This design was run with modified .lib files in place of the original ASAP7 PDK's. Gate delays, capacitances and power were changed (see the excerpt below), so these are not the results of the original ASAP7. The PDK's .lef, .gds and wire RC files are unchanged.

[src/rtl/imm_ext_pipe.sv]
`default_nettype none
// ============================================================================
// Module   : imm_ext_pipe
// Purpose  : Pipelined immediate-extension unit for the CPU decode path.
//            Each accepted instruction word is extended according to its mode
//            (zero / sign / upper / branch / jump). The result is buffered in
//            a small FIFO so that decode and execute can stall independently.
// Ports    : clk, reset_n (async, active-low), flush (sync discard)
//            in_valid/in_ready/ins/mode         - producer handshake
//            out_valid/out_ready/imm_ext/illegal - consumer handshake
//            stat_ops/stat_illegal               - saturating op counters
//                                                  (IMM_EXT_STATS_EN only)
// Config   : define IMM_EXT_STATS_EN to add the statistics counters.
// Revision : 1.0 - initial release
// ============================================================================
module imm_ext_pipe #(
  parameter int DATA_W = 32,
  parameter int IMM_W  = 16,
  parameter int JMP_W  = 26,
  parameter int DEPTH  = 2
) (
  input  logic              clk,
  input  logic              reset_n,
  input  logic              flush,
  input  logic              in_valid,
  output logic              in_ready,
  input  logic [DATA_W-1:0] ins,
  input  logic [2:0]        mode,
  output logic              out_valid,
  input  logic              out_ready,
  output logic [DATA_W-1:0] imm_ext,
  output logic              illegal
`ifdef IMM_EXT_STATS_EN
  ,
  output logic [31:0]       stat_ops,
  output logic [15:0]       stat_illegal
`endif
);

  localparam int AW = (DEPTH > 1) ? $clog2(DEPTH) : 1;
  localparam int CW = AW + 1;
  localparam logic [CW-1:0] FULL_CNT = CW'(DEPTH);

  localparam logic [2:0] MODE_ZERO   = 3'd0;
  localparam logic [2:0] MODE_SIGN   = 3'd1;
  localparam logic [2:0] MODE_UPPER  = 3'd2;
  localparam logic [2:0] MODE_BRANCH = 3'd3;
  localparam logic [2:0] MODE_JUMP   = 3'd4;

  // --------------------------------------------------------------------------
  // Extension datapath (write side)
  // --------------------------------------------------------------------------
  logic [IMM_W-1:0]  imm;
  logic [DATA_W-1:0] zext;
  logic [DATA_W-1:0] sext;
  logic [DATA_W-1:0] wr_data;
  logic              wr_illegal;

  // Upper instruction bits are don't-care for some modes; fold them here so
  // they are not reported as dangling.
  logic unused_ins_bits;
  assign unused_ins_bits = ^ins;

  always_comb begin
    imm        = ins[IMM_W-1:0];
    zext       = {{(DATA_W-IMM_W){1'b0}}, imm};
    sext       = {{(DATA_W-IMM_W){imm[IMM_W-1]}}, imm};
    wr_data    = '0;
    wr_illegal = 1'b0;
    case (mode)
      MODE_ZERO:   wr_data = zext;
      MODE_SIGN:   wr_data = sext;
      MODE_UPPER:  wr_data = zext << IMM_W;
      // The two bits shifted past the MSB are simply lost.
      MODE_BRANCH: wr_data = sext << 2;
      MODE_JUMP:   wr_data = {{(DATA_W-JMP_W){1'b0}}, ins[JMP_W-1:0]} << 2;
      default:     wr_illegal = 1'b1;
    endcase
  end

  // --------------------------------------------------------------------------
  // FIFO control
  // --------------------------------------------------------------------------
  logic [AW-1:0] wr_ptr_q, wr_ptr_d;
  logic [AW-1:0] rd_ptr_q, rd_ptr_d;
  logic [CW-1:0] count_q,  count_d;
  logic          accept;
  logic          wr_en;
  logic          rd_en;

  logic [DATA_W:0] fifo_mem [DEPTH];
  logic [DATA_W:0] head;

  assign in_ready  = (count_q != FULL_CNT);
  assign out_valid = (count_q != '0);
  assign accept    = in_valid && in_ready;
  // flush wins over both sides of the handshake in the same cycle.
  assign wr_en     = accept && !flush;
  assign rd_en     = out_valid && out_ready && !flush;

  always_comb begin
    wr_ptr_d = wr_ptr_q;
    rd_ptr_d = rd_ptr_q;
    count_d  = count_q;
    if (flush) begin
      wr_ptr_d = '0;
      rd_ptr_d = '0;
      count_d  = '0;
    end else begin
      if (wr_en) wr_ptr_d = wr_ptr_q + 1'b1;
      if (rd_en) rd_ptr_d = rd_ptr_q + 1'b1;
      case ({wr_en, rd_en})
        2'b10:   count_d = count_q + 1'b1;
        2'b01:   count_d = count_q - 1'b1;
        default: count_d = count_q;
      endcase
    end
  end

  always_ff @(posedge clk or negedge reset_n) begin
    if (!reset_n) begin
      wr_ptr_q <= '0;
      rd_ptr_q <= '0;
      count_q  <= '0;
    end else begin
      wr_ptr_q <= wr_ptr_d;
      rd_ptr_q <= rd_ptr_d;
      count_q  <= count_d;
    end
  end

  // Storage needs no reset: the outputs are masked whenever the FIFO is empty.
  always_ff @(posedge clk) begin
    if (wr_en) fifo_mem[wr_ptr_q] <= {wr_illegal, wr_data};
  end

  assign head    = fifo_mem[rd_ptr_q];
  assign imm_ext = out_valid ? head[DATA_W-1:0] : '0;
  assign illegal = out_valid && head[DATA_W];

  // --------------------------------------------------------------------------
  // Statistics (saturating, cleared by reset only; flushed writes still count)
  // --------------------------------------------------------------------------
`ifdef IMM_EXT_STATS_EN
  logic [31:0] stat_ops_q, stat_ops_d;
  logic [15:0] stat_illegal_q, stat_illegal_d;

  always_comb begin
    stat_ops_d     = stat_ops_q;
    stat_illegal_d = stat_illegal_q;
    if (accept && !(&stat_ops_q)) stat_ops_d = stat_ops_q + 1'b1;
    if (accept && wr_illegal && !(&stat_illegal_q)) stat_illegal_d = stat_illegal_q + 1'b1;
  end

  always_ff @(posedge clk or negedge reset_n) begin
    if (!reset_n) begin
      stat_ops_q     <= '0;
      stat_illegal_q <= '0;
    end else begin
      stat_ops_q     <= stat_ops_d;
      stat_illegal_q <= stat_illegal_d;
    end
  end

  assign stat_ops     = stat_ops_q;
  assign stat_illegal = stat_illegal_q;
`endif

endmodule
`default_nettype wire
[config.mk]
export PLATFORM = asap7
export DESIGN_NAME = imm_ext_pipe
export DESIGN_NICKNAME = d
export VERILOG_FILES = /design/src/rtl/imm_ext_pipe.sv
export SDC_FILE = /design/constraint.sdc
export NUM_CORES = 1
export LEC_CHECK = 0
export BUFFER_PORTS_ARGS = -buffer_cell BUFx2_ASAP7_75t_R
export CORE_MARGIN = 2
export CORE_UTILIZATION = 60
export CORNER = TC
export DETAILED_ROUTE_END_ITERATION = 8
export PLACE_DENSITY_LB_ADDON = 0.3
export SYNTH_ARGS = -nofsm -noshare
export SYNTH_HDL_FRONTEND = slang
export SYNTH_SLANG_ARGS = --single-unit
export TC_NLDM_LIB_FILES = /design/modified/asap7sc7p5t_AO_RVT_TT_nldm_211120.lib /design/modified/asap7sc7p5t_INVBUF_RVT_TT_nldm_220122.lib /design/modified/asap7sc7p5t_OA_RVT_TT_nldm_211120.lib /design/modified/asap7sc7p5t_SIMPLE_RVT_TT_nldm_211120.lib /design/modified/asap7sc7p5t_SEQ_RVT_TT_nldm_220123.lib
[constraint.sdc]
# times in ps, capacitances in fF
create_clock -name clk -period 720 [get_ports clk]
set_input_delay 72 -clock clk [delete_from_list [all_inputs] [get_ports clk]]
set_output_delay 72 -clock clk [all_outputs]
set_load 5 [all_outputs]
[asap7_excerpts/config.mk]
# Some lines of asap7/config.mk
# A value set with ?= is a default, which the design's own settings replace.
export DONT_USE_CELLS          = *x1p*_ASAP7* *xp*_ASAP7*
export DONT_USE_CELLS          += SDF* ICG*
export IO_PLACER_H             ?= M4
export IO_PLACER_V             ?= M5
export PLACE_DENSITY ?= 0.60
export MIN_ROUTING_LAYER       ?= M2
export MIN_CLK_ROUTING_LAYER   ?= M4
export MAX_ROUTING_LAYER       ?= M7
[asap7_excerpts/tech.lef]
# Some lines of asap7/lef/asap7_tech_1x_201209.lef
LAYER M2
  TYPE ROUTING ;
  DIRECTION HORIZONTAL ;
  WIDTH 0.018 ;
  PITCH 0.045 0.036 ;
END M2
LAYER M3
  TYPE ROUTING ;
  DIRECTION VERTICAL ;
  PITCH 0.036 ;
  WIDTH 0.018 ;
END M3
LAYER M4
  TYPE ROUTING ;
  DIRECTION HORIZONTAL ;
  PITCH 0.048 ;
  WIDTH 0.024 ;
END M4
LAYER M5
  TYPE ROUTING ;
  DIRECTION VERTICAL ;
  PITCH 0.048 ;
  WIDTH 0.024 ;
END M5
LAYER M6
  TYPE ROUTING ;
  DIRECTION HORIZONTAL ;
  PITCH 0.064 ;
  WIDTH 0.032 ;
END M6
LAYER M7
  TYPE ROUTING ;
  DIRECTION VERTICAL ;
  PITCH 0.064 ;
  WIDTH 0.032 ;
  TYPE ROUTING ;
  DIRECTION VERTICAL ;
END M7
# Some lines of asap7/lef/asap7sc7p5t_28_R_1x_220121a.lef
SITE asap7sc7p5t
  CLASS CORE ;
  SIZE 0.054 BY 0.270 ;
END asap7sc7p5t
[asap7_excerpts/setRC.tcl]
# Some lines of asap7/setRC.tcl
# Resistance in kohm and capacitance in fF, per um of wire. Final timing uses extracted values instead.
set_layer_rc -layer M2 -resistance 4.62311E-02 -capacitance 1.84542E-01
set_layer_rc -layer M3 -resistance 3.63251E-02 -capacitance 1.53955E-01
set_layer_rc -layer M4 -resistance 2.03083E-02 -capacitance 1.89434E-01
set_layer_rc -layer M5 -resistance 1.93005E-02 -capacitance 1.71593E-01
set_layer_rc -layer M6 -resistance 1.18619E-02 -capacitance 1.76146E-01
set_layer_rc -layer M7 -resistance 1.25311E-02 -capacitance 1.47030E-01
set_wire_rc -signal -resistance 3.23151E-02 -capacitance 1.73323E-01
set_wire_rc -clock -resistance 5.13971E-02 -capacitance 1.44549E-01
[asap7_excerpts/modified/cells.lib]
/* Modified .lib (not the original ASAP7 values) */
/* Excerpt of the modified library that the flow read. It holds, for a selection of cell families,
   the type with the most instances after synthesis (run 1). Some cells of the worst setup path
   after synthesis (run 1) are included. Delay tables are given for some arcs of that path, cut to
   the rows and columns near its slews and loads. Where several tables fit an arc's edges, the
   slowest sets its delay; tables that set no delay on this path are left out. The other tables are
   samples, cut to their first index points. All files have the units and conditions of the first.
   Everything else is left out. */
/* /design/modified/asap7sc7p5t_AO_RVT_TT_nldm_211120.lib (modified) */
library (asap7sc7p5t_AO_RVT_TT_nldm_211120) {
  delay_model : table_lookup;
  capacitive_load_unit (1,ff);
  leakage_power_unit : "1pW";
  time_unit : "1ps";
  voltage_unit : "1V";
  nom_voltage : 0.7;
  lu_table_template (delay_template_7x7_x1) {
    variable_1 : input_net_transition;
    variable_2 : total_output_net_capacitance;
  }
  power_lut_template (power_template_7x7_x1) {
    variable_1 : input_transition_time;
    variable_2 : total_output_net_capacitance;
  }
  cell (AO21x1_ASAP7_75t_R) {
    area : 0.08748;
    leakage_power () {
      value : 88.5731;
    }
    pin (Y) {
      direction : output;
      function : "(A1 * A2) + (B)";
      timing () {
        related_pin : "A1";
        timing_sense : positive_unate;
        timing_type : combinational;
        cell_rise (delay_template_7x7_x1) {
          index_1 ("5, 10");
          index_2 ("0.72, 1.44");
          values ( \
            "23.3916, 27.9828", \
            "24.9459, 29.5349" \
          );
        }
      }
      internal_power () {
        related_pin : "B";
        when : "(!A1 * !A2)";
        rise_power (power_template_7x7_x1) {
          index_1 ("5, 10, 20");
          index_2 ("0.72, 1.44");
          values ( \
            "0.0586218, 0.0609731", \
            "0.056209, 0.0584275", \
            "0.0538449, 0.0557146" \
          );
        }
      }
    }
    pin (A1) {
      direction : input;
      capacitance : 0.600507;
      rise_capacitance : 0.600507;
      fall_capacitance : 0.591277;
    }
    pin (A2) {
      direction : input;
      capacitance : 0.615622;
      rise_capacitance : 0.615622;
      fall_capacitance : 0.615179;
    }
    pin (B) {
      direction : input;
      capacitance : 0.616396;
      rise_capacitance : 0.609671;
      fall_capacitance : 0.616396;
    }
  }
}
/* /design/modified/asap7sc7p5t_INVBUF_RVT_TT_nldm_220122.lib (modified) */
library (asap7sc7p5t_INVBUF_RVT_TT_nldm_211120) {
  lu_table_template (delay_template_7x7_x1) {
    variable_1 : input_net_transition;
    variable_2 : total_output_net_capacitance;
  }
  cell (BUFx2_ASAP7_75t_R) {
    area : 0.0729;
    leakage_power () {
      value : 92.7697;
    }
    pin (Y) {
      direction : output;
      function : "A";
      timing () {
        related_pin : "A";
        timing_sense : positive_unate;
        timing_type : combinational;
        cell_rise (delay_template_7x7_x1) {
          index_1 ("80, 160");
          index_2 ("2.88, 5.76, 11.52");
          values ( \
            "50.8042, 58.8918, 74.2251", \
            "63.9801, 72.2002, 87.5699" \
          );
        }
      }
    }
    pin (A) {
      direction : input;
      capacitance : 0.646478;
      rise_capacitance : 0.646478;
      fall_capacitance : 0.646418;
    }
  }
  cell (INVx1_ASAP7_75t_R) {
    area : 0.04374;
    leakage_power () {
      value : 62.9253;
    }
    pin (Y) {
      direction : output;
      function : "!A";
      timing () {
        related_pin : "A";
        timing_sense : negative_unate;
        timing_type : combinational;
        cell_rise (delay_template_7x7_x1) {
          index_1 ("5, 10, 20");
          index_2 ("0.72, 1.44");
          values ( \
            "6.83808, 9.74284", \
            "8.61237, 11.4997", \
            "11.4773, 15.1159" \
          );
        }
      }
    }
    pin (A) {
      direction : input;
      capacitance : 0.619928;
      rise_capacitance : 0.619928;
      fall_capacitance : 0.619647;
    }
  }
}
/* /design/modified/asap7sc7p5t_OA_RVT_TT_nldm_211120.lib (modified) */
library (asap7sc7p5t_OA_RVT_TT_nldm_211120) {
  lu_table_template (delay_template_7x7_x1) {
    variable_1 : input_net_transition;
    variable_2 : total_output_net_capacitance;
  }
  power_lut_template (power_template_7x7_x1) {
    variable_1 : input_transition_time;
    variable_2 : total_output_net_capacitance;
  }
  cell (OA211x2_ASAP7_75t_R) {
    area : 0.11664;
    pin (Y) {
      direction : output;
      function : "(A1 * B * C) + (A2 * B * C)";
      timing () {
        related_pin : "B";
        timing_sense : positive_unate;
        timing_type : combinational;
        when : "(A1 * !A2 * C)";
        cell_rise (delay_template_7x7_x1) {
          index_1 ("40, 80, 160");
          index_2 ("1.44, 2.88, 5.76, 11.52");
          values ( \
            "59.2623, 66.0894, 77.7738, 98.346", \
            "70.4364, 77.6094, 89.4613, 110.282", \
            "86.0808, 93.5772, 105.666, 126.601" \
          );
        }
      }
    }
    pin (A1) {
      direction : input;
      capacitance : 0.522258;
      rise_capacitance : 0.516942;
      fall_capacitance : 0.522258;
    }
    pin (A2) {
      direction : input;
      capacitance : 0.553092;
      rise_capacitance : 0.552817;
      fall_capacitance : 0.553092;
    }
    pin (B) {
      direction : input;
      capacitance : 0.421379;
      rise_capacitance : 0.421379;
      fall_capacitance : 0.414677;
    }
    pin (C) {
      direction : input;
      capacitance : 0.432766;
      rise_capacitance : 0.432766;
      fall_capacitance : 0.423566;
    }
  }
  cell (OA21x2_ASAP7_75t_R) {
    area : 0.10206;
    leakage_power () {
      value : 142.258;
    }
    pin (Y) {
      direction : output;
      function : "(A1 * B) + (A2 * B)";
      internal_power () {
        related_pin : "B";
        when : "(!A1 * A2)";
        rise_power (power_template_7x7_x1) {
          index_1 ("5, 10");
          index_2 ("1.44, 2.88");
          values ( \
            "0.164767, 0.172729", \
            "0.161254, 0.168976" \
          );
        }
      }
    }
    pin (A1) {
      direction : input;
      capacitance : 0.593512;
      rise_capacitance : 0.585445;
      fall_capacitance : 0.593512;
    }
    pin (A2) {
      direction : input;
      capacitance : 0.625833;
      rise_capacitance : 0.624799;
      fall_capacitance : 0.625833;
    }
    pin (B) {
      direction : input;
      capacitance : 0.61274;
      rise_capacitance : 0.61274;
      fall_capacitance : 0.604669;
    }
  }
}
/* /design/modified/asap7sc7p5t_SIMPLE_RVT_TT_nldm_211120.lib (modified) */
library (asap7sc7p5t_SIMPLE_RVT_TT_nldm_211120) {
  lu_table_template (delay_template_7x7_x1) {
    variable_1 : input_net_transition;
    variable_2 : total_output_net_capacitance;
  }
  cell (AND3x1_ASAP7_75t_R) {
    area : 0.08748;
    leakage_power () {
      value : 58.4408;
    }
    pin (Y) {
      direction : output;
      function : "(A * B * C)";
      timing () {
        related_pin : "A";
        timing_sense : positive_unate;
        timing_type : combinational;
        cell_rise (delay_template_7x7_x1) {
          index_1 ("5, 10");
          index_2 ("0.72, 1.44, 2.88");
          values ( \
            "21.4651, 25.1719, 31.5111", \
            "22.735, 26.4881, 32.7545" \
          );
        }
      }
    }
    pin (A) {
      direction : input;
      capacitance : 0.507189;
      rise_capacitance : 0.506628;
      fall_capacitance : 0.507189;
    }
    pin (B) {
      direction : input;
      capacitance : 0.475593;
      rise_capacitance : 0.475593;
      fall_capacitance : 0.465347;
    }
    pin (C) {
      direction : input;
      capacitance : 0.474969;
      rise_capacitance : 0.474969;
      fall_capacitance : 0.463778;
    }
  }
  cell (NAND2x1_ASAP7_75t_R) {
    area : 0.08748;
    leakage_power () {
      value : 84.849;
    }
    pin (Y) {
      direction : output;
      function : "(!A) + (!B)";
      timing () {
        related_pin : "B";
        timing_sense : negative_unate;
        timing_type : combinational;
        cell_rise (delay_template_7x7_x1) {
          index_1 ("5, 10, 20, 40");
          index_2 ("1.44, 2.88, 5.76, 11.52");
          values ( \
            "15.3867, 23.2411, 38.6255, 69.1412", \
            "17.6459, 25.5167, 40.9935, 71.5449", \
            "22.4851, 30.353, 45.7615, 76.4963", \
            "30.1665, 40.0475, 56.0337, 86.5664" \
          );
        }
      }
    }
    pin (A) {
      direction : input;
      capacitance : 1.14861;
      rise_capacitance : 1.14861;
      fall_capacitance : 1.10661;
    }
    pin (B) {
      direction : input;
      capacitance : 1.14878;
      rise_capacitance : 1.14706;
      fall_capacitance : 1.14878;
    }
  }
  cell (NOR2x1_ASAP7_75t_R) {
    area : 0.08748;
    leakage_power () {
      value : 64.009;
    }
    pin (Y) {
      direction : output;
      function : "(!A * !B)";
      timing () {
        related_pin : "A";
        timing_sense : negative_unate;
        timing_type : combinational;
        cell_rise (delay_template_7x7_x1) {
          index_1 ("5, 10");
          index_2 ("0.72, 1.44");
          values ( \
            "11.2054, 14.5927", \
            "13.0207, 16.4348" \
          );
        }
      }
    }
    pin (A) {
      direction : input;
      capacitance : 0.981333;
      rise_capacitance : 0.944468;
      fall_capacitance : 0.981333;
    }
    pin (B) {
      direction : input;
      capacitance : 0.996836;
      rise_capacitance : 0.996836;
      fall_capacitance : 0.994416;
    }
  }
  cell (OR3x1_ASAP7_75t_R) {
    area : 0.08748;
    leakage_power () {
      value : 60.2598;
    }
    pin (Y) {
      direction : output;
      function : "(A) + (B) + (C)";
      timing () {
        related_pin : "A";
        timing_sense : positive_unate;
        timing_type : combinational;
        cell_rise (delay_template_7x7_x1) {
          index_1 ("5, 10");
          index_2 ("0.72, 1.44, 2.88");
          values ( \
            "15.6995, 19.3107, 26.1732", \
            "17.6769, 21.2812, 28.1546" \
          );
        }
      }
    }
    pin (A) {
      direction : input;
      capacitance : 0.609254;
      rise_capacitance : 0.609254;
      fall_capacitance : 0.607094;
    }
    pin (B) {
      direction : input;
      capacitance : 0.569654;
      rise_capacitance : 0.557995;
      fall_capacitance : 0.569654;
    }
    pin (C) {
      direction : input;
      capacitance : 0.569948;
      rise_capacitance : 0.557202;
      fall_capacitance : 0.569948;
    }
  }
  cell (TIEHIx1_ASAP7_75t_R) {
    area : 0.04374;
    leakage_power () {
      value : 0.605015;
    }
    pin (H) {
      direction : output;
      function : "1";
    }
  }
  cell (XNOR2x2_ASAP7_75t_R) {
    area : 0.16038;
    leakage_power () {
      value : 139.557;
    }
    pin (Y) {
      direction : output;
      function : "(A * B) + (!A * !B)";
      timing () {
        related_pin : "A";
        timing_sense : positive_unate;
        timing_type : combinational;
        when : "B";
        cell_rise (delay_template_7x7_x1) {
          index_1 ("5, 10");
          index_2 ("1.44, 2.88");
          values ( \
            "27.4832, 32.1214", \
            "28.9323, 33.5699" \
          );
        }
      }
    }
    pin (A) {
      direction : input;
      capacitance : 1.05047;
      rise_capacitance : 1.04586;
      fall_capacitance : 1.05047;
    }
    pin (B) {
      direction : input;
      capacitance : 1.01558;
      rise_capacitance : 1.01558;
      fall_capacitance : 0.902632;
    }
  }
}
/* /design/modified/asap7sc7p5t_SEQ_RVT_TT_nldm_220123.lib (modified) */
library (asap7sc7p5t_SEQ_RVT_TT_nldm_220123) {
  lu_table_template (delay_template_7x7) {
    variable_1 : input_net_transition;
    variable_2 : total_output_net_capacitance;
  }
  power_lut_template (passive_power_template_7x1) {
    variable_1 : input_transition_time;
  }
  cell (DFFASRHQNx1_ASAP7_75t_R) {
    area : 0.37908;
    pin (QN) {
      direction : output;
      function : "IQN";
      timing () {
        related_pin : "CLK";
        timing_sense : non_unate;
        timing_type : rising_edge;
        cell_fall (delay_template_7x7) {
          index_1 ("5, 10");
          index_2 ("1.44, 2.88");
          values ( \
            "106.965, 123.678", \
            "110.139, 126.86" \
          );
        }
      }
    }
    pin (CLK) {
      direction : input;
      capacitance : 0.435125;
      rise_capacitance : 0.435125;
      fall_capacitance : 0.43343;
    }
    pin (D) {
      direction : input;
      capacitance : 0.527978;
      rise_capacitance : 0.527978;
      fall_capacitance : 0.52523;
    }
    pin (RESETN) {
      direction : input;
      capacitance : 0.695403;
      rise_capacitance : 0.695403;
      fall_capacitance : 0.693085;
    }
    pin (SETN) {
      direction : input;
      capacitance : 1.01468;
      rise_capacitance : 1.01261;
      fall_capacitance : 1.01468;
    }
    ff (IQN,IQNN) {
      clear : "!SETN";
      clocked_on : "CLK";
      next_state : "!D";
      preset : "!RESETN";
    }
  }
  cell (DFFHQNx1_ASAP7_75t_R) {
    area : 0.2916;
    leakage_power () {
      value : 172.303;
    }
    pin (QN) {
      direction : output;
      function : "IQN";
    }
    pin (CLK) {
      direction : input;
      capacitance : 0.446252;
      rise_capacitance : 0.445999;
      fall_capacitance : 0.446252;
      internal_power () {
        when : "(!D * !QN)";
        fall_power (passive_power_template_7x1) {
          index_1 ("5, 10");
          values ( \
            "0.407424, 0.404988" \
          );
        }
      }
    }
    pin (D) {
      direction : input;
      capacitance : 0.525293;
      rise_capacitance : 0.525293;
      fall_capacitance : 0.522364;
    }
    ff (IQN,IQNN) {
      clocked_on : "CLK";
      next_state : "!D";
    }
  }
}
# results with the modified .lib
-- Word-level counts from Yosys, hierarchy flattened
Memory sizes are Yosys's and may differ from the RTL's.
Cells that the tools add are included.
- flip-flop bits (word level): 4
- RAM bits: 66
- memories kept: 1
- bits of input ports: 40
- output and inout port bits: 35
- logic and storage cells: 38
- memory list (name ; depth ; bits a word ; read ports ; clocked after Yosys merged registers in ; wr ports ; RTL line ; source):
    fifo_mem ; 2 ; 33 ; 1 ; 0 ; 1 ; 91 ; logic [DATA_W:0] fifo_mem [DEPTH];
- equality and inequality tests: 7
- add/sub/neg operators: 4
- muxes and demuxes: 11
- reduce and logical (&&, ||, !) cells: 12
- operators by type and width (cell ; number):
    case mux 32 bit (5 select lines) ; 1
    2-to-1 mux 32 bit ; 1
    2-to-1 mux 1 bit ; 7
    == test 3 x 2 -> 1 bit, second input constant ; 2
    nonzero test 2 bit ; 3
    logical AND 1 bit ; 5
    OR reduction 5 bit ; 1
    case mux 2 bit (2 select lines) ; 1
    == test 3 x 1 -> 1 bit, second input constant ; 1
    == test 3 bit, second input constant ; 1
    logical NOT 3 bit ; 1
    nonzero test 3 bit ; 1
    adder 1 bit, second input constant ; 2
    adder 2 x 1 -> 2 bit, second input constant ; 1
    == test 2 x 1 -> 1 bit, second input constant ; 1
    == test 2 bit, second input constant ; 1
    2-to-1 mux 2 bit ; 1
    inequality test 2 bit, second input constant ; 1
    subtractor 2 x 1 -> 2 bit, second input constant ; 1
    logical NOT 1 bit ; 1

-- Logic depth before layout (Yosys ltp)
Gate-level depths: netlist (run 1).
- depth in word-level cells: 6
- mapped depth: 8
- depth with buffers taken out: 4

-- Worst setup path before layout (run 1)
OpenSTA, ideal clock, no wires.
- kind: register to output
- start: register count_q[0]
- end: output imm_ext[22]
- path buffers: 2
- path slack: 311.5 ps
- arrival: 336.5 ps
- data required time: 648.0 ps
- stages on the path, launching flop included: 5
- cell sequence: DFFASRHQNx1 -> BUFx6f -> NAND2x1 -> BUFx2 -> OA211x2
- word-level cells in the longest chain between the ends: 2
- ends and longest elaborated chain (item ; RTL line ; source):
    start: declaration ; 86 ; logic [CW-1:0] count_q, count_d;
    start signal: assignment ; 128 ; count_q <= count_d;
    nonzero test 2 bit ; 95 ; assign out_valid = (count_q != '0);
    named net out_valid ; 29 ; output logic out_valid,
    2-to-1 mux 32 bit ; 138 ; assign imm_ext = out_valid ? head[DATA_W-1:0] : '0;
    end: declaration ; 31 ; output logic [DATA_W-1:0] imm_ext,
The timed path passes the listed nets, and every way through them passes these cells.

-- Final worst setup path (run 1)
- start: register count_q[0]
- end: output imm_ext[15]
- word-level cells in the longest chain between the ends: 2
- ends and longest elaborated chain (item ; RTL line):
    nonzero test 2 bit ; 95
    2-to-1 mux 32 bit ; 138
No other way between the ends.

-- Use of the excerpt's cells after synthesis (run 1)
- cells by type (library cell ; number ; area of all instances (sq um)):
    AO21x1 ; 84 ; 7.348
    INVx1 ; 72 ; 3.149
    DFFHQNx1 ; 66 ; 19.246
    OA21x2 ; 58 ; 5.919
    OA211x2 ; 36 ; 4.199
    NAND2x1 ; 35 ; 3.062
    AND3x1 ; 27 ; 2.362
    BUFx2 ; 24 ; 1.750
    OR3x1 ; 13 ; 1.137
    DFFASRHQNx1 ; 4 ; 1.516
    NOR2x1 ; 3 ; 0.262
    XNOR2x2 ; 1 ; 0.160
    TIEHIx1 ; 1 ; 0.044
    other types (14) ; 60 ; 6.867
    total ; 484 ; 57.022

-- Cell delays on the worst setup path before layout (run 1)
OpenSTA, ideal clock, no wires.
- kind: register to output
- clock arrival at the launching flip-flop: 0.0 ps
- arcs (library cell ; pins ; transitions ; slew at the input (ps) ; fanout ; load (fF) ; cell delay (ps)):
    DFFASRHQNx1 ; CLK->QN ; rise->fall ; 0.0 ; 1 ; 1.46 ; 104.0
    BUFx6f ; A->Y ; fall->fall ; 51.3 ; 7 ; 7.13 ; 43.5
    NAND2x1 ; B->Y ; fall->rise ; 18.8 ; 9 ; 5.14 ; 41.9
    BUFx2 ; A->Y ; rise->rise ; 83.1 ; 10 ; 8.79 ; 67.5
    OA211x2 ; B->Y ; rise->rise ; 57.1 ; 1 ; 5.00 ; 79.7
- arrival: 336.5 ps
- data required time: 648.0 ps
- path slack: 311.5 ps

# results with the modified .lib
==> results.yml, run 1 <==
clock_network:
  clk_path_buf_depth: 2
  cts-root-buf: "BUFx2"
  clkSinkCount: 70
  cts_setup_buffers: 0
  cts_tree: "done"
  ctsHoldBuffers: 4
  h-tree-depth: 3
  cts.repair.resized: 0
  clk_pin_slew_ps: 44
  cts_buffers: 9
  clkLatencyLatePin_ps: 90
drt:
  drtIter0Drc: 170
  first_pass_iters: 4
  drt_wl_total_um: 1280
  post-route-drc-count: 0
  vias: 4533
  ant_nets: 0
  wl_per_cell_um: 2.102
  vias_per_cell: 7.443
grt:
  grt_pass1_wl_um: 2021
  grtUsageTotal: 0.08104
  overflow: 0
  grt_max_degree: 67
  grt_pass1_vias: 4075
setup_path:
  cp_num_buf_inv: 2
  cp-start-kind: "flip-flop"
  worst-setup-path-type: "reg -> out"
  r2r_cells: 5
  worst_r2r_endpoint: "fifo_mem[0][21]"
  arrival_ps: 508
  reg2reg_slack_ps: 159
  critPathRequiredTime_ps: 648
  end_kind: "primary output"
  cp_max_fo: 21
  critPathCapture: "imm_ext[15]"
  cp.depth: 4
  cp_top_family: "flip-flops"
  critical_path.max_stage_delay_ps: 183
  crit_path_start: "count_q[0]"
  crit_slowest_cell: "DFFASRHQNx1"
  r2r-start: "count_q[0]"
  worstPathCellList: "NAND2x1 -> BUFx3 -> OA211x2 -> BUFx2"
timing:
  slew_viol_final: 0
  rsz0062_at_grt: "no"
  period_needed_ps: 579.5
  fmax_mhz: 1725
  setup_viol: 0
  setup_tns_ps: 0
  worst_pin_slew_ps: 181.0
  finalHoldViolCount: 0
  relSlewSlack: 0.4343
  fin_crit_sh: 0.8049
  skew_ps: 7.629
  hold_slack_ps: 13.55
synth:
  ys_warn_count: 1
  ys_types: 27
  syn_area_um2: 57.02
  ys_ff_latch: 70
  ys_seq_area_frac: 0.3641
  syn_inst: 484
  synth_largest_type_area_fraction: 0.3375
  yosysTopAreaCell: "DFFHQNx1"
  syn_avg_cell_area_um2: 0.1178
  synthTopCellsByArea: "DFFHQNx1 (34%), AO21x1 (13%), OA21x2 (10%)"
placed_design:
  dpl.cell_count: 589
  port_buffers: 68
  gp_congestion: 0.5623
  hpwl_um: 893.4
power_and_ir_drop:
  peakVddDrop_mv: 1.447
  power.clock.fraction: 0.172
  p_total_uw: 327.4
  intPower_uw: 200.0
  switching_share: 0.3892
  power.switching_uw: 127.4
  p_per_area_mw_per_mm2: 5234
  combPwrFrac: 0.422
  pwr-share-seq: 0.407
  p_leak_nw: 38.74
layout:
  final_cell_mix: "AO21x1 (84), BUFx2 (82), INVx1 (75), DFFHQNx1 (66), OA21x2 (58)"
  utilization: 0.6849
  fill_cells: 517
  area_growth_pct: 9.717
  drive_gt1_frac: 0.3729
  layout.cells.non_filler: 609
  nets: 575
  antenna_cells: 0
  final_common_cell: "AO21x1"
job:
  drv_cap: 0
hold_path:
  min_path_type: "in -> reg"
  hold_depth: 4
floorplanning:
  core_area_um2: 91.34
  die_h_um: 13.75
  die_x_um: 13.75
  die-area_um2: 189.0
  initial_core_util: 0.6243
  io_pins: 75
  rows: 35
run_status:
  status: "finished, final reports clean"
-- cell families after synthesis --
logic type / count (synthesis) / share of synthesized area
buffers and inverters: 117 / 0.1266
XOR/XNOR: 1 / 0.002813
flip-flops: 70 / 0.3641
AND/OR/NAND/NOR: 96 / 0.1524
other: 1 / 0.0007671
AO/OA/AOI/OAI: 199 / 0.3534
-- area by class of cell --
| class | count | area [um2] | share of cell area |
|---|---|---|---|
| flip-flops and latches | 70 | 20.76 | 0.3319 |
| clock buffers | 12 | 1.064 | 0.01701 |
| well taps | 70 | 2.041 | 0.03263 |
| clock inverters | 3 | 0.1312 | 0.002097 |
| multi-input cells | 296 | 29.00 | 0.4635 |
| repair buffers | 80 | 6.109 | 0.09765 |
| tie cells | 4 | 0.1750 | 0.002797 |
| inverters | 74 | 3.281 | 0.05244 |
-- synth_stat cells --
| cell | n |
|---|---|
| INVx3 | 1 |
| OR2x2 | 1 |
| BUFx6f | 6 |
| DFFHQNx1 | 66 |
| XNOR2x2 | 1 |
| BUFx12f | 1 |
| TIEHIx1 | 1 |
| INVx1 | 72 |
| AND4x1 | 7 |
| DFFASRHQNx1 | 4 |
| BUFx3 | 12 |
| AO32x1 | 14 |
| AND2x2 | 7 |
| NAND2x2 | 2 |
| OR3x1 | 13 |
| BUFx2 | 24 |
| OA211x2 | 36 |
| AND3x1 | 27 |
| NOR3x1 | 1 |
| OA31x2 | 2 |
| NOR2x1 | 3 |
| NAND2x1 | 35 |
| AO21x1 | 84 |
| OA21x2 | 58 |
| AOI21x1 | 4 |
| AO221x1 | 1 |
| INVx2 | 1 |
-- worst min-delay path by stage --
stage / endpoint / slack [ps] / start
after floorplan: count_q[0] / 33 / reset_n
after global placement: count_q[0] / 51 / reset_n
after detailed placement: wr_ptr_q / 52 / reset_n
after CTS: wr_ptr_q / 0.7 / reset_n
after global routing: wr_ptr_q / 8 / flush
final: count_q[0] / 14 / flush
-- tightest hold or removal path: stages --
cell	delay, ps
BUFx2	17
BUFx2	22
INVx1	13
AND2x2	23
-- sequential cells by signal (all words and copies together), names as in the netlist --
signal and count:
fifo_mem 66, count_q 2, rd_ptr_q 1, wr_ptr_q 1
-- through the flow --
step           setup slack [ps]  cell area, um2
3_5_place_dp              176.6           61.00
3_3_place_gp              184.6           61.00
4_1_cts                   143.0           62.49
6_report                  140.5           62.56
2_1_floorplan             311.5           57.15
5_1_grt                   123.3           62.56
-- power by group through the flow --
stage | clock network (mW) | registers (mW) | logic, mW
6_report | 0.0562 | 0.133 | 0.138
5_1_grt | 0.0601 | 0.135 | 0.146
4_1_cts | 0.0566 | 0.133 | 0.138
3_5_place_dp | 0 | 0.137 | 0.137
3_3_place_gp | 0 | 0.136 | 0.135
2_1_floorplan | 0 | 0.135 | 0.121
-- routing by layer --
| metal | routed length (um) | global-route usage |
|---|---|---|
| M2 | 451 | 0.1757 |
| M4 | 151 | 0.02760 |
| M5 | 70 | 0.03626 |
| M7 | 0 | 0 |
| M3 | 606 | 0.1566 |
| M6 | 0 | 0 |
(Power assumes the default switching activity.)
==> run 2: changes to the inputs <==
--- a/config.mk
+++ b/config.mk
@@ -5,9 +5,10 @@
 export SDC_FILE = /design/constraint.sdc
 export NUM_CORES = 1
 export LEC_CHECK = 0
+export ABC_AREA = 1
 export BUFFER_PORTS_ARGS = -buffer_cell BUFx2_ASAP7_75t_R
 export CORE_MARGIN = 2
-export CORE_UTILIZATION = 60
+export CORE_UTILIZATION = 57
 export CORNER = TC
 export DETAILED_ROUTE_END_ITERATION = 8
 export PLACE_DENSITY_LB_ADDON = 0.3
==> constraint.sdc (replaced) <==
# times in ps, capacitances in fF
create_clock -name clk -period 560 [get_ports clk]
set_input_delay 56 -clock clk [delete_from_list [all_inputs] [get_ports clk]]
set_output_delay 56 -clock clk [all_outputs]
set_load 5 [all_outputs]
# results with the modified .lib
==> run 2 against run 1 <==
  * Clock power up 36%
  * Power up 39%
  * Non-clock buffer count up 18
  * Count of clock-buffer cells in the layout up 1
  * Synthesized cell count down 0.41%
  * Largest cell class unchanged
==> results.yml, run 2 <==
run_status:
  status: "finished, final reports clean"
synth:
  synth_largest_type_area_fraction: 0.3317
  syn_avg_cell_area_um2: 0.1204
  synthTopCellsByCount: "INVx1 (85), NOR2x1 (76), AOI21x1 (73), OA21x2 (68), DFFHQNx1 (66)"
  yosysMostFrequentCell: "INVx1"
  ys_types: 26
  ys_ff_latch: 70
  yosysTopAreaCell: "DFFHQNx1"
  synthTopCellsByArea: "DFFHQNx1 (33%), AOI21x1 (15%), OA21x2 (12%)"
  syn_area_um2: 58.03
  dominantRegCellSynth: "DFFHQNx1"
  ys_warn_count: 1
  ys_seq_area_frac: 0.3578
  async_reset_ff_frac: 0.05714
  syn_inst: 482
timing:
  setup_tns_ps: 0
  rsz0062_at_grt: "no"
  relSlewSlack: 0.5181
  period_needed_ps: 536.1
  worst_pin_slew_ps: 154.2
  slew_viol_final: 0
  fin_crit_sh: 0.9574
  skew_ps: 8.904
  finalHoldViolCount: 0
  fmax_mhz: 1865
  setup_viol: 0
setup_path:
  cp-start-kind: "flip-flop"
  reg2reg_slack_ps: 115
  cpMostUsedCell: "OA21x2"
  r2r_cells: 6
  cp_max_fo: 24
  critical_path.max_stage_delay_ps: 135
  critPathRequiredTime_ps: 504
  crit_slowest_cell: "DFFASRHQNx1"
  crit_path_start: "count_q[1]"
  worst_r2r_endpoint: "fifo_mem[1][21]"
  arrival_ps: 480
  critPathCapture: "imm_ext[28]"
  worst-setup-path-type: "reg -> out"
  worstPathCellList: "NAND2x1 -> BUFx3 -> OA21x2 -> OA21x2 -> BUFx2"
  r2r-start: "count_q[0]"
  end_kind: "primary output"
drt:
  first_pass_iters: 2
  vias_per_cell: 6.466
  drtIter0Drc: 79
  post-route-drc-count: 0
  drt_wl_total_um: 1167
  ant_nets: 0
  vias: 4132
  wl_per_cell_um: 1.826
floorplanning:
  core_area_um2: 97.10
  die_h_um: 14.09
  initial_core_util: 0.5976
  die-area_um2: 198.5
  io_pins: 75
  rows: 36
  die_x_um: 14.09
layout:
  final_common_cell: "BUFx2"
  reg_top3: "fifo_mem x66, count_q x2"
  drive_gt1_frac: 0.3404
  area_growth_pct: 13.72
  utilization: 0.6796
  final_cell_mix: "BUFx2 (97), INVx1 (87), NOR2x1 (76), AOI21x1 (73), OA21x2 (68)"
  largest_reg_flops: 66
  top_register: "fifo_mem"
  antenna_cells: 0
  nets: 603
grt:
  grtUsageTotal: 0.07273
  grt_max_degree: 39
  grt_pass1_vias: 3832
  grt_pass1_wl_um: 1862
  overflow: 0
power_and_ir_drop:
  power.switching_uw: 199.6
  peakVddDrop_mv: 2.374
  switching_share: 0.4395
  p_per_area_mw_per_mm2: 6883
  pwr-share-seq: 0.357
  combPwrFrac: 0.475
  intPower_uw: 254.6
  p_leak_nw: 39.86
  power.clock.fraction: 0.168
clock_network:
  cts.repair.resized: 0
  clkSinkCount: 70
  cts_buffers: 9
  clk_path_buf_depth: 2
  cts_tree: "done"
  clkLatencyLatePin_ps: 90
  cts-root-buf: "BUFx2"
  h-tree-depth: 3
  clk_pin_slew_ps: 46
hold_path:
  hold_depth: 6
  min_path_type: "in -> reg"
placed_design:
  hpwl_um: 854.6
  gp_congestion: 0.5758
  port_buffers: 68
job:
  drv_cap: 0
[run 2: cell count changes after synthesis, sizes merged, moves of 12 or more]
cell,change
NAND2,-34
OA211,-36
BUF,-12
NOR2,+74
INV,+17
AO21,-72
AO32,-14
AOI21,+69
[run 2: kinds of logic (layout without fill, tap and decap cells)]
logic type	after synthesis	after routing	synth area share
AOI/OAI and AO/OA	167	167	0.3236
and+or+nand+nor	122	122	0.1935
buffers and inverters	122	204	0.1244
DFF	70	70	0.3578
other	1	4	0.0007538
[run 2: routing by layer]
| metal | GRT usage | vias to the layer above | wire length, um |
|---|---|---|---|
| M7 | 0 | - | 0 |
| M6 | 0 | 0 | 0 |
| M5 | 0.02173 | 0 | 43 |
| M4 | 0.03305 | 36 | 136 |
| M3 | 0.1407 | 213 | 554 |
| M2 | 0.1597 | 2179 | 433 |
| M1 | - | 1704 | - |
[run 2: worst min-delay path by stage]
stage / slack (ps) / endpoint / start
2_1_floorplan: 17 / count_q[0] / reset_n
3_3_place_gp: 35 / count_q[1] / reset_n
6_report: 3 / count_q[1] / out_ready
5_1_grt: 1 / count_q[1] / out_ready
3_5_place_dp: 35 / count_q[0] / reset_n
4_1_cts: 0.9 / fifo_mem[0][8] / ins[6]
[run 2: power groups by stage]
stage / registers (mW) / logic, mW / clock network [mW]
finish: 0.162 / 0.216 / 0.0764
global route: 0.164 / 0.229 / 0.0824
CTS: 0.163 / 0.217 / 0.0774
detailed placement: 0.169 / 0.213 / 0
global placement: 0.168 / 0.211 / 0
floorplan: 0.168 / 0.180 / 0
[run 2: cell type report]
cell class,instances,area (um2)
multi-input cells,289,30.01
flip-flops and latches,70,20.76
clock inverters,2,0.08748
fillers,528,31.11
tie cells,4,0.1750
inverters,91,4.068
clock buffers,13,1.210
repair buffers,98,7.582
well taps,72,2.100
[run 2: critical path, delay by kind of cell, from the launching register on]
kind	cells	cell delay (ps)
buf+inv	2	105
flops	1	135
simple gates	1	41
compound gates	2	101
[run 2: timing repair]
| item | in CTS | in global routing |
|---|---|---|
| setup endpoints to repair | 33 | 0 |
| hold endpoints to repair | 23 | 10 |
| hold buffers | 15 | 5 |
| setup buffers | 2 | 0 |
[run 2: metrics by stage]
stage               power (mW)  std cells  setup slack, ps  cell area, um2  hold WS, ps
floorplan               0.3473        485            111.3           58.16        17.06
global placement        0.3784        602            87.83           63.06        35.31
detailed placement      0.3813        602            80.42           63.06        35.44
CTS                     0.4572        634            21.95           65.62       0.8924
global route            0.4754        639            3.394           65.99        1.354
finish                  0.4542        639            23.87           65.99        3.454
